--- config.mk ---
export PLATFORM = ihp-sg13g2
export DESIGN_NAME = sign_mag_enc_pipe
export DESIGN_NICKNAME = d
export VERILOG_FILES = /design/src/rtl/sign_mag_enc_pipe.sv
export SDC_FILE = /design/constraint.sdc
export NUM_CORES = 1
export LEC_CHECK = 0
export BUFFER_PORTS_ARGS = -buffer_cell sg13g2_buf_2
export CORE_UTILIZATION = 29
export DETAILED_ROUTE_END_ITERATION = 8
export PLACE_DENSITY_LB_ADDON = 0.15
export SLEW_MARGIN = 20
export SYNTH_ARGS = -nofsm -noshare
export SYNTH_HDL_FRONTEND = slang
export SYNTH_SLANG_ARGS = --single-unit
--- constraint.sdc ---
create_clock -name clk -period 0.8 [get_ports clk]
set_input_delay 0.04 -clock clk [delete_from_list [all_inputs] [get_ports clk]]
set_output_delay 0.04 -clock clk [all_outputs]
set_load 0.01 [all_outputs]
--- src/rtl/sign_mag_enc_pipe.sv ---
// Two-stage signed-operand encoder: per-lane decode to magnitude + sign in S1,
// registered outputs with negative-lane count in S2, single global stall enable.
module sign_mag_enc_pipe #(
  parameter  int W     = 8,
  parameter  int LANES = 4,
  parameter  int SAT   = 1,
  localparam int CW    = $clog2(LANES + 1)
) (
  input  logic               clk,
  input  logic               rst,
  input  logic               in_valid,
  output logic               in_ready,
  input  logic               in_mode,
  input  logic [LANES*W-1:0] data_in,
  output logic               out_valid,
  input  logic               out_ready,
  output logic [LANES*W-1:0] mag_out,
  output logic [LANES-1:0]   sign_out,
  output logic [LANES-1:0]   ovf_out,
  output logic [CW-1:0]      neg_cnt
);

  localparam int MW = W - 1;
  localparam logic [MW-1:0] ONE_LOW = {{(MW-1){1'b0}}, 1'b1};
  // Magnitude reported for the most-negative two's-complement value.
  localparam logic [MW-1:0] MIN_MAG = (SAT != 0) ? {MW{1'b1}} : {MW{1'b0}};

  logic en;
  logic accept;

  logic [LANES*MW-1:0] dec_mag;
  logic [LANES-1:0]    dec_sign;
  logic [LANES-1:0]    dec_ovf;

  logic                s1_valid_q, s1_valid_d;
  logic [LANES*MW-1:0] s1_mag_q, s1_mag_d;
  logic [LANES-1:0]    s1_sign_q, s1_sign_d;
  logic [LANES-1:0]    s1_ovf_q, s1_ovf_d;
  logic [CW-1:0]       s1_cnt;

  logic                out_valid_q, out_valid_d;
  logic [LANES*MW-1:0] mag_q, mag_d;
  logic [LANES-1:0]    sign_q, sign_d;
  logic [LANES-1:0]    ovf_q, ovf_d;
  logic [CW-1:0]       cnt_q, cnt_d;

  assign en       = ~out_valid_q | out_ready;
  assign in_ready = en & ~rst;
  assign accept   = in_valid & in_ready;

  genvar gi;
  generate
    for (gi = 0; gi < LANES; gi++) begin : g_lane
      logic [W-1:0]  x;
      logic          s;
      logic [MW-1:0] low;
      logic [MW-1:0] neg_low;
      logic          is_min;

      assign x       = data_in[gi*W +: W];
      assign s       = x[W-1];
      assign low     = x[MW-1:0];
      assign neg_low = ~low + ONE_LOW;
      // Pattern 100..0: most-negative in two's complement, negative zero in sign-magnitude.
      assign is_min  = s & (low == {MW{1'b0}});

      assign dec_sign[gi] = in_mode ? (s & ~is_min) : s;
      assign dec_ovf[gi]  = ~in_mode & is_min;
      assign dec_mag[gi*MW +: MW] = in_mode ? low :
                                    is_min  ? MIN_MAG :
                                    s       ? neg_low : low;

      assign mag_out[gi*W +: W] = {1'b0, mag_q[gi*MW +: MW]};
    end
  endgenerate

  always_comb begin
    s1_valid_d = s1_valid_q;
    s1_mag_d   = s1_mag_q;
    s1_sign_d  = s1_sign_q;
    s1_ovf_d   = s1_ovf_q;
    if (en) begin
      s1_valid_d = accept;
      s1_mag_d   = dec_mag;
      s1_sign_d  = dec_sign;
      s1_ovf_d   = dec_ovf;
    end
  end

  always_comb begin
    s1_cnt = {CW{1'b0}};
    for (int i = 0; i < LANES; i++) begin
      s1_cnt = s1_cnt + CW'(s1_sign_q[i]);
    end
  end

  always_comb begin
    out_valid_d = out_valid_q;
    mag_d       = mag_q;
    sign_d      = sign_q;
    ovf_d       = ovf_q;
    cnt_d       = cnt_q;
    if (en) begin
      out_valid_d = s1_valid_q;
      mag_d       = s1_mag_q;
      sign_d      = s1_sign_q;
      ovf_d       = s1_ovf_q;
      cnt_d       = s1_cnt;
    end
  end

  always_ff @(posedge clk) begin
    if (rst) begin
      s1_valid_q  <= 1'b0;
      s1_mag_q    <= '0;
      s1_sign_q   <= '0;
      s1_ovf_q    <= '0;
      out_valid_q <= 1'b0;
      mag_q       <= '0;
      sign_q      <= '0;
      ovf_q       <= '0;
      cnt_q       <= '0;
    end else begin
      s1_valid_q  <= s1_valid_d;
      s1_mag_q    <= s1_mag_d;
      s1_sign_q   <= s1_sign_d;
      s1_ovf_q    <= s1_ovf_d;
      out_valid_q <= out_valid_d;
      mag_q       <= mag_d;
      sign_q      <= sign_d;
      ovf_q       <= ovf_d;
      cnt_q       <= cnt_d;
    end
  end

  assign out_valid = out_valid_q;
  assign sign_out  = sign_q;
  assign ovf_out   = ovf_q;
  assign neg_cnt   = cnt_q;

endmodule
==> impl_metrics.yaml, run 1 <==
critical_path:
  end_kind: "register"
  crit_type: "reg2reg"
  crit_path_max_fanout: 8
  reg2regPathDepth: 7
  crit_top_cell: "buf_8"
  cp.arrival_ps: 1170
  cp-startpoint: "out_valid"
  cp_cell_sequence: "nor2b_2 -> buf_8 -> buf_8 -> buf_16 -> a21oi_2 -> buf_1 -> a221oi_1"
  max_stage_delay_ps: 180
  path_buf_inv: 4
  rrSetupSlack_ps: -210
  r2r-end: "s1_mag_q[17]"
  cp_slowest_cell: "dfrbpq_2"
  cp.required_ps: 960
  cp_top_family: "buffers and inverters"
  r2r_start: "out_valid"
  critPathLaunchType: "register"
timing:
  worst_slack_ps: -208.0
  finalCriticalPeriod_ps: 1008
  rsz0062_at_grt: "yes"
  worstMarginPinSlew_ps: 177.6
  drv_fanout: 1
  finClkSkew_ps: 6.000
  slew_violations: 0
  tns_ps: -6352
  max_slew_margin: 0.9292
  fin_crit_sh: 1.260
  max_freq_mhz: 992.1
  hold_viol_final: 0
  setup_viol_count_final: 71
power:
  p_sw_mw: 1.880
  comb_power_share: 0.081
  intPower_mw: 9.114
  vdd_drop_max_uv: 14480
  switching_share: 0.1710
  p_seq_frac: 0.508
  clkPwrFrac: 0.411
  p_per_area_nw_per_um2: 1077
  cellLeakagePower_nw: 880.5
floorplanning:
  pin_count: 82
  die_w_microns: 189.0
  die_area_sq_um: 35730
  placementRows: 40
  initial_core_util: 0.2963
  die_y_microns: 189.0
  taps: 0
  coreArea_sq_um: 23220
global_routing:
  grt_pass1_vias: 3593
  antenna_found_initial: 0
  grt_max_degree: 17
  track_usage: 0.05787
  overflow: 0
  grt_pass1_wl_microns: 22960
min_path:
  holdPathStages: 4
  worstHoldStart: "data_in[24]"
  hold_end: "s1_mag_q[21]"
  min_path_type: "in2reg"
synthesis:
  yosysTopAreaCellShare: 0.5483
  postSynthAreaPerCell_sq_um: 16.90
  ys_types: 31
  synth_area_leaders: "dfrbpq_1 (55%), nand2_1 (10%), a21oi_1 (6.6%), a221oi_1 (5.1%), xor2_1 (3.8%)"
  yosysTopAreaCell: "dfrbpq_1"
  ys_ff_latch: 77
  syn_area_sq_um: 6880
  ys_seq_area_frac: 0.5483
  syn_inst: 407
  yosys_warnings: 1
cells_and_area:
  area_growth_pct: 48.39
  antenna_cells: 0
  fillCellCount: 1428
  layout-drive-gt1-share: 0.2500
  nets: 692
drt:
  wl_microns: 14820
  ant_nets: 0
  routed-via-count: 3292
  dr_wl_metal3_microns: 6605
  drc: 0
  metal2_length_microns: 7981
  dr_wl_metal4_microns: 235
  wl_per_cell_microns: 22.19
  viasPerCell: 4.928
  drt_iter0_markers: 153
  drt_pass1_iterations: 4
cts:
  clkTransAtPathRegs_ps: 30
  clkSinkCount: 77
  clock_latency_ps: 300
  cts_tree: "built"
  clockRootBuffer: "buf_8"
  cts_buffer_depth: 2
  cts_max_level: 4
  cts-buffers-inserted: 17
flow_run:
  max_cap_viol_count: 0
place:
  dp_hpwl_microns: 11420
  gp_congestion: 0.5380
  portBuffers: 77
  dp_slack_ps: -171.5
run_status:
  status: "finished, violations left"
  violations: "fanout limit, setup timing"
[area by class of cell]
class                      instances  area [sq um]  share of cell area
clock inverter                     3         16.33            0.001599
multi-input combinational        267          2716              0.2660
sequential                        77          3776              0.3698
tie                               81         587.9             0.05758
clock buffer                      29         836.4             0.08193
inverter                          32         174.2             0.01706
timing repair buffer             179          2103              0.2060
[tightest hold or removal path, delay by kind of cell]
family,cells,cell delay [ps]
buf+inv,3,170
compound gates,1,60
[through the flow]
| step | util | hold WS [ps] | cell area (sq um) | total power [mW] | cells |
|---|---|---|---|---|---|
| floorplan | - | 145.7 | 7459 | 6.022 | 486 |
| global placement | 0.3753 | 237.3 | 8716 | 6.391 | 615 |
| detailed placement | 0.3753 | 237.7 | 8716 | 6.404 | 615 |
| CTS | 0.4311 | 4.634 | 10010 | 11.05 | 668 |
| global route | 0.4396 | 1.638 | 10210 | 11.37 | 668 |
| finish | 0.4396 | 10.63 | 10210 | 10.99 | 668 |
[layout by cell type, fill, tap and decap left out, types with 2 or more instances in the layout]
master,netlist,layout
nor2b_2,1,2
a221oi_1,24,24
tiehi,1,77
dfrbpq_1,77,75
buf_1,20,64
or2_1,6,6
nand2b_1,5,4
nand2_1,95,90
buf_8,4,19
or4_1,4,4
xor2_1,18,18
dlygate4sd3_1,0,10
buf_2,0,89
a21oi_1,50,45
xnor2_1,5,5
nor4_2,1,2
buf_4,4,4
o21ai_1,17,17
nor2_1,12,10
nor2_2,0,2
dfrbpq_2,0,2
a21oi_2,4,9
inv_1,32,35
nor3_2,3,8
a21o_1,5,5
buf_16,0,22
tielo,1,4
nand2_2,0,5
nor2b_1,5,4
[cell usage after synthesis (all sizes together)]
| library cell | number |
|---|---|
| nand2 | 95 |
| dfrbpq | 77 |
| a21oi | 54 |
| inv | 32 |
| buf | 28 |
| a221oi | 24 |
| xor2 | 18 |
| o21ai | 17 |
| nor2 | 12 |
| nor3 | 9 |
| or2 | 7 |
| nor2b | 6 |
| a21o | 5 |
| nand2b | 5 |
| xnor2 | 5 |
| or4 | 4 |
| nor4 | 2 |
| and2 | 1 |
| and4 | 1 |
| dlygate4sd2 | 1 |
| mux2 | 1 |
| or3 | 1 |
| tiehi | 1 |
| tielo | 1 |
[sequential cells by signal, summed over array words and instances, names as in the netlist]
name and count:
sign_out 4, s1_valid_q 1, s1_mag_q 28, ovf_out 4, s1_ovf_q 4, neg_cnt 3, out_valid 1, s1_sign_q 4
mag_q 28
[metal layers]
| metal | track usage | vias up | part of all wire |
|---|---|---|---|
| Metal1 | - | 1851 | - |
| Metal2 | 0.1450 | 1408 | 0.54 |
| Metal3 | 0.09218 | 33 | 0.45 |
| Metal4 | 0 | 0 | 0.016 |
| Metal5 | 0 | - | 0 |
[worst max path at each step]
stage               depth (start not counted)           end  slack [ps]
CTS                                         6      in_ready        -210
detailed placement                          5  s1_mag_q[14]        -170
finish                                      7  s1_mag_q[17]        -210
floorplan                                   5  s1_mag_q[12]          -9
global placement                            5   s1_mag_q[2]        -120
global route                                7  s1_mag_q[17]        -270
[logic make-up after synthesis]
| kind of cell | synth area share |
|---|---|
| simple gates | 0.1711 |
| compound gates | 0.1566 |
| flops | 0.5483 |
| buf+inv | 0.07068 |
| xor+xnor | 0.04852 |
| other cells | 0.002110 |
| mux | 0.002637 |
[power groups by stage]
| stage | Combinational [mW] | Sequential [mW] | Clock (mW) |
|---|---|---|---|
| global route | 0.993 | 5.60 | 4.77 |
| finish | 0.888 | 5.58 | 4.52 |
| detailed placement | 0.774 | 5.63 | 0 |
| floorplan | 0.397 | 5.63 | 0 |
| global placement | 0.763 | 5.63 | 0 |
| CTS | 0.852 | 5.59 | 4.61 |
[what timing repair did]
action                                  in CTS  in global routing
hold buffers                                10                  0
setup buffers                               12                  4
endpoints found under the setup margin      71                 79
gates resized for setup                     22                 27
pin swaps                                   11                  7
endpoints found under the hold margin       10                  0
Note: power is estimated with default switching activity, not from simulation.
==> run 2: changes to the inputs <==
--- a/config.mk
+++ b/config.mk
@@ -8,7 +8,7 @@
 export BUFFER_PORTS_ARGS = -buffer_cell sg13g2_buf_2
 export CORE_UTILIZATION = 29
 export DETAILED_ROUTE_END_ITERATION = 8
-export PLACE_DENSITY_LB_ADDON = 0.15
+export PLACE_DENSITY = 0.49
 export SLEW_MARGIN = 20
 export SYNTH_ARGS = -nofsm -noshare
 export SYNTH_HDL_FRONTEND = slang
==> impl_metrics.yaml, run 2 (same netlist as run 1, synthesis figures left out) <==
cells_and_area:
  final_cell_mix: "buf_2 (93), tiehi (77), dfrbpq_1 (76)"
  layout-drive-gt1-share: 0.3029
  stdcell_count: 680
  fillCellCount: 1414
  fin_util: 0.4522
  final_common_cell: "buf_2"
  nets: 704
  antenna_cells: 0
  fin_area_sq_um: 10500
  top_regs: "mag_q (28), s1_mag_q (28)"
  area_growth_pct: 52.64
timing:
  hold_viol_final: 0
  worst_slack_ps: -141.7
  tns_ps: -7743
  rsz0062_at_grt: "yes"
  finClkSkew_ps: 2.686
  max_slew_margin: 0.9232
  fin_crit_sh: 1.177
  finalCriticalPeriod_ps: 941.7
  holdWs_ps: 9.869
  max_freq_mhz: 1062
  setup_viol_count_final: 79
  worstMarginPinSlew_ps: 192.4
  slew_violations: 0
  drv_fanout: 1
cts:
  clock_latency_ps: 290
  cts_buffer_depth: 2
  cts_max_level: 4
  cts_tree: "built"
  cts-buffers-inserted: 17
  clockRootBuffer: "buf_8"
  clkSinkCount: 77
  clkTransAtPathRegs_ps: 30
drt:
  drt_iter0_markers: 110
  ant_nets: 0
  drc: 0
  viasPerCell: 4.921
  wl_per_cell_microns: 21.91
  routed-via-count: 3346
  wl_microns: 14900
  drt_pass1_iterations: 4
global_routing:
  grt_pass1_wl_microns: 23320
  grt_pass1_vias: 3625
  track_usage: 0.05795
  grt_max_degree: 17
  antenna_found_initial: 0
  overflow: 0
place:
  dp_hpwl_microns: 11400
  dp_slack_ps: -192.9
  portBuffers: 77
  dp_cells: 617
  gp_congestion: 0.5230
  placed_area_sq_um: 8617
critical_path:
  path_buf_inv: 4
  critPathLaunchType: "register"
  rrSetupSlack_ps: -140
  r2r-end: "neg_cnt[2]"
  crit_path_max_fanout: 7
  max_stage_delay_ps: 180
  crit_cells: 7
  cp_top_family: "buffers and inverters"
  crit_type: "reg2reg"
  crit_top_cell: "buf_8"
  cp_cell_sequence: "buf_1 -> buf_8 -> nand2b_1 -> buf_8 -> buf_16 -> mux2_1 -> nor2b_1"
  reg2regPathDepth: 7
  cp.arrival_ps: 1110
  r2r_start: "out_valid"
  endpoint: "neg_cnt[2]"
  cp_slowest_cell: "dfrbpq_2"
  cp-startpoint: "out_valid"
  cp.required_ps: 970
  end_kind: "register"
power:
  vdd_drop_max_uv: 12590
  cellLeakagePower_nw: 868.4
  total_power_mw: 11.02
  p_per_area_nw_per_um2: 1049
floorplanning:
  die_w_microns: 189.0
  die_y_microns: 189.0
  taps: 0
  die_area_sq_um: 35730
  initial_core_util: 0.2963
  pin_count: 82
  coreArea_sq_um: 23220
  placementRows: 40
min_path:
  min_path_type: "in2reg"
  worstHoldStart: "data_in[23]"
flow_run:
  max_cap_viol_count: 0
run_status:
  violations: "fanout limit, setup timing"
  status: "finished, violations left"
-- run 2: what timing repair did --
item                                    4_1_cts  5_1_grt
pin swaps                                    25       21
setup buffers                                15       12
gates resized for setup                      75       39
hold endpoints to repair                      7        0
cloned                                        0        0
endpoints found under the setup margin       74       78
hold buffers                                  7        0
-- run 2: area by class of cell --
cell class / instances / area, sq um / area share
clock buffer: 29 / 836.4 / 0.07965
clock inverter: 3 / 16.33 / 0.001555
multi-input combinational: 267 / 2861 / 0.2725
timing repair buffer: 191 / 2252 / 0.2144
sequential: 77 / 3774 / 0.3594
tie: 81 / 587.9 / 0.05598
inverter: 32 / 174.2 / 0.01659
-- run 2: report_power, final --
part / internal [mW] / switching, mW
clock network: 3.17 / 1.34
registers: 5.50 / 0.0935
logic: 0.465 / 0.456
-- run 2: worst min-delay path by stage --
stage	end	slack, ps	cells past startpoint
floorplan	s1_valid_q	150	2
global placement	s1_valid_q	240	3
detailed placement	s1_valid_q	240	3
CTS	s1_mag_q[0]	2	4
global route	s1_sign_q[2]	10	4
finish	s1_sign_q[2]	10	4
-- run 2: worst reg2reg max path, stage by stage (launching register included) --
cell and delay, ps:
dfrbpq_2 180, buf_1 80, buf_8 80, nand2b_1 80, buf_8 110, buf_16 80
mux2_1 130, nor2b_1 90
-- run 2: metal layers --
layer	part of all wire	global-route usage	wire length [microns]
Metal4	0.0078	0	116
Metal2	0.54	0.1405	8008
Metal3	0.45	0.09593	6777
Metal5	0	0	0
==> run 3: changes to the inputs <==
--- a/config.mk
+++ b/config.mk
@@ -9,6 +9,7 @@
 export CORE_UTILIZATION = 29
 export DETAILED_ROUTE_END_ITERATION = 8
 export PLACE_DENSITY = 0.49
+export RECOVER_POWER = 100
 export SLEW_MARGIN = 20
 export SYNTH_ARGS = -nofsm -noshare
 export SYNTH_HDL_FRONTEND = slang
==> impl_metrics.yaml, run 3 (same netlist as run 1, synthesis figures left out) <==
global_routing:
  grt_pass1_wl_microns: 23320
  grt_max_degree: 17
  track_usage: 0.05795
  antenna_found_initial: 0
  overflow: 0
  grt_pass1_vias: 3625
cells_and_area:
  final_common_cell: "buf_1"
  fin_area_sq_um: 10430
  final_cell_mix: "buf_1 (112), tiehi (77), dfrbpq_1 (76)"
  top_regs: "mag_q (28), s1_mag_q (28)"
  fillCellCount: 1427
  area_growth_pct: 51.61
  layout-drive-gt1-share: 0.2456
  nets: 704
  antenna_cells: 0
timing:
  setup_viol_count_final: 79
  holdWs_ps: 8.514
  max_slew_margin: 0.9233
  max_freq_mhz: 1061
  slew_violations: 0
  finalCriticalPeriod_ps: 942.1
  worstMarginPinSlew_ps: 192.2
  finClkSkew_ps: 2.677
  hold_viol_final: 0
  tns_ps: -7778
  drv_fanout: 1
  rsz0062_at_grt: "yes"
  fin_crit_sh: 1.178
  worst_slack_ps: -142.1
cts:
  cts_max_level: 4
  clkTransAtPathRegs_ps: 30
  cts-buffers-inserted: 17
  clockRootBuffer: "buf_8"
  cts_buffer_depth: 2
  clock_latency_ps: 290
  cts_tree: "built"
  clkSinkCount: 77
run_status:
  violations: "fanout limit, setup timing"
  status: "finished, violations left"
power:
  vdd_drop_max_uv: 12590
  p_seq_frac: 0.508
  clkPwrFrac: 0.410
  intPower_mw: 9.112
  p_sw_mw: 1.889
  switching_share: 0.1717
  cellLeakagePower_nw: 868.3
  comb_power_share: 0.082
  p_per_area_nw_per_um2: 1055
place:
  dp_slack_ps: -192.9
  dp_hpwl_microns: 11400
  placed_area_sq_um: 8617
  gp_congestion: 0.5230
  portBuffers: 77
floorplanning:
  placementRows: 40
  die_w_microns: 189.0
  pin_count: 82
  coreArea_sq_um: 23220
  die_area_sq_um: 35730
  die_y_microns: 189.0
  taps: 0
  initial_core_util: 0.2963
drt:
  wl_microns: 14850
  routed-via-count: 3359
  drc: 0
  ant_nets: 0
  drt_iter0_markers: 105
  viasPerCell: 4.940
  wl_per_cell_microns: 21.84
  drt_pass1_iterations: 4
critical_path:
  crit_type: "reg2reg"
  cp-startpoint: "out_valid"
  cp_slowest_cell: "dfrbpq_2"
  path_buf_inv: 4
  crit_path_max_fanout: 7
  r2r_start: "out_valid"
  crit_top_cell: "buf_8"
  max_stage_delay_ps: 180
  end_kind: "register"
  cp_top_family: "buffers and inverters"
  cp.required_ps: 970
  cp.arrival_ps: 1110
  critPathLaunchType: "register"
  cp_cell_sequence: "buf_1 -> buf_8 -> nand2b_1 -> buf_8 -> buf_16 -> mux2_1 -> nor2b_1"
min_path:
  worstHoldStart: "data_in[23]"
  min_path_type: "in2reg"
flow_run:
  max_cap_viol_count: 0
==> run 3: cell types whose count changed in the layout (fill, tap and decap cells not counted) <==
cell	before	now
buf_1	73	112
buf_2	93	54
==> run 3: power groups by stage <==
stage	Clock (mW)	Combinational [mW]	Sequential (mW)
final	4.51	0.902	5.59
after global routing	4.75	1.01	5.61
after CTS	4.60	0.873	5.59
after detailed placement	0	0.746	5.63
after global placement	0	0.740	5.63
after floorplan	0	0.397	5.63
==> run 3: metrics by stage <==
step                power [mW]  std cells    util
floorplan                6.022        486       -
detailed placement       6.377        617  0.3710
CTS                      11.06        671  0.4390
global placement         6.368        617  0.3710
global route             11.37        680  0.4491
finish                   11.00        680  0.4491
==> run 3: final cells by class <==
cell class / instances / area, sq um / share of cell area
multi-input cells: 267 / 2861 / 0.2743
clock inverters: 3 / 16.33 / 0.001565
clock buffers: 29 / 836.4 / 0.08019
flip-flops and latches: 77 / 3774 / 0.3618
tie cells: 81 / 587.9 / 0.05636
repair buffers: 191 / 2181 / 0.2091
inverters: 32 / 174.2 / 0.01670
==> run 3: path summary, 6_finish.rpt <==
kind                                     end  slack (ps)  cells after the start
worst max-delay path              neg_cnt[2]        -140                      7
worst min-delay path            s1_sign_q[2]           9                      4
worst max register to register    neg_cnt[2]        -140                      7
worst min register to register     mag_q[16]         290                      2
==> run 3: what timing repair did <==
action	CTS	global route
pin swaps	25	21
hold endpoints to repair	7	0
hold buffers	7	0
setup buffers	15	12
resized for setup	75	39
endpoints found under the setup margin	74	78
==> run 3: tightest hold or removal path, delay by kind of cell <==
kind | cells | cell delay, ps
buf+inv | 1 | 70
simple gates | 1 | 30
compound gates | 2 | 120
==> run 3: routing by layer <==
| layer | track usage | up-vias | routed length, microns |
|---|---|---|---|
| Metal2 | 0.1405 | 1465 | 7999 |
| Metal1 | - | 1869 | - |
| Metal4 | 0 | 0 | 88 |
| Metal3 | 0.09593 | 25 | 6765 |
| Metal5 | 0 | - | 0 |
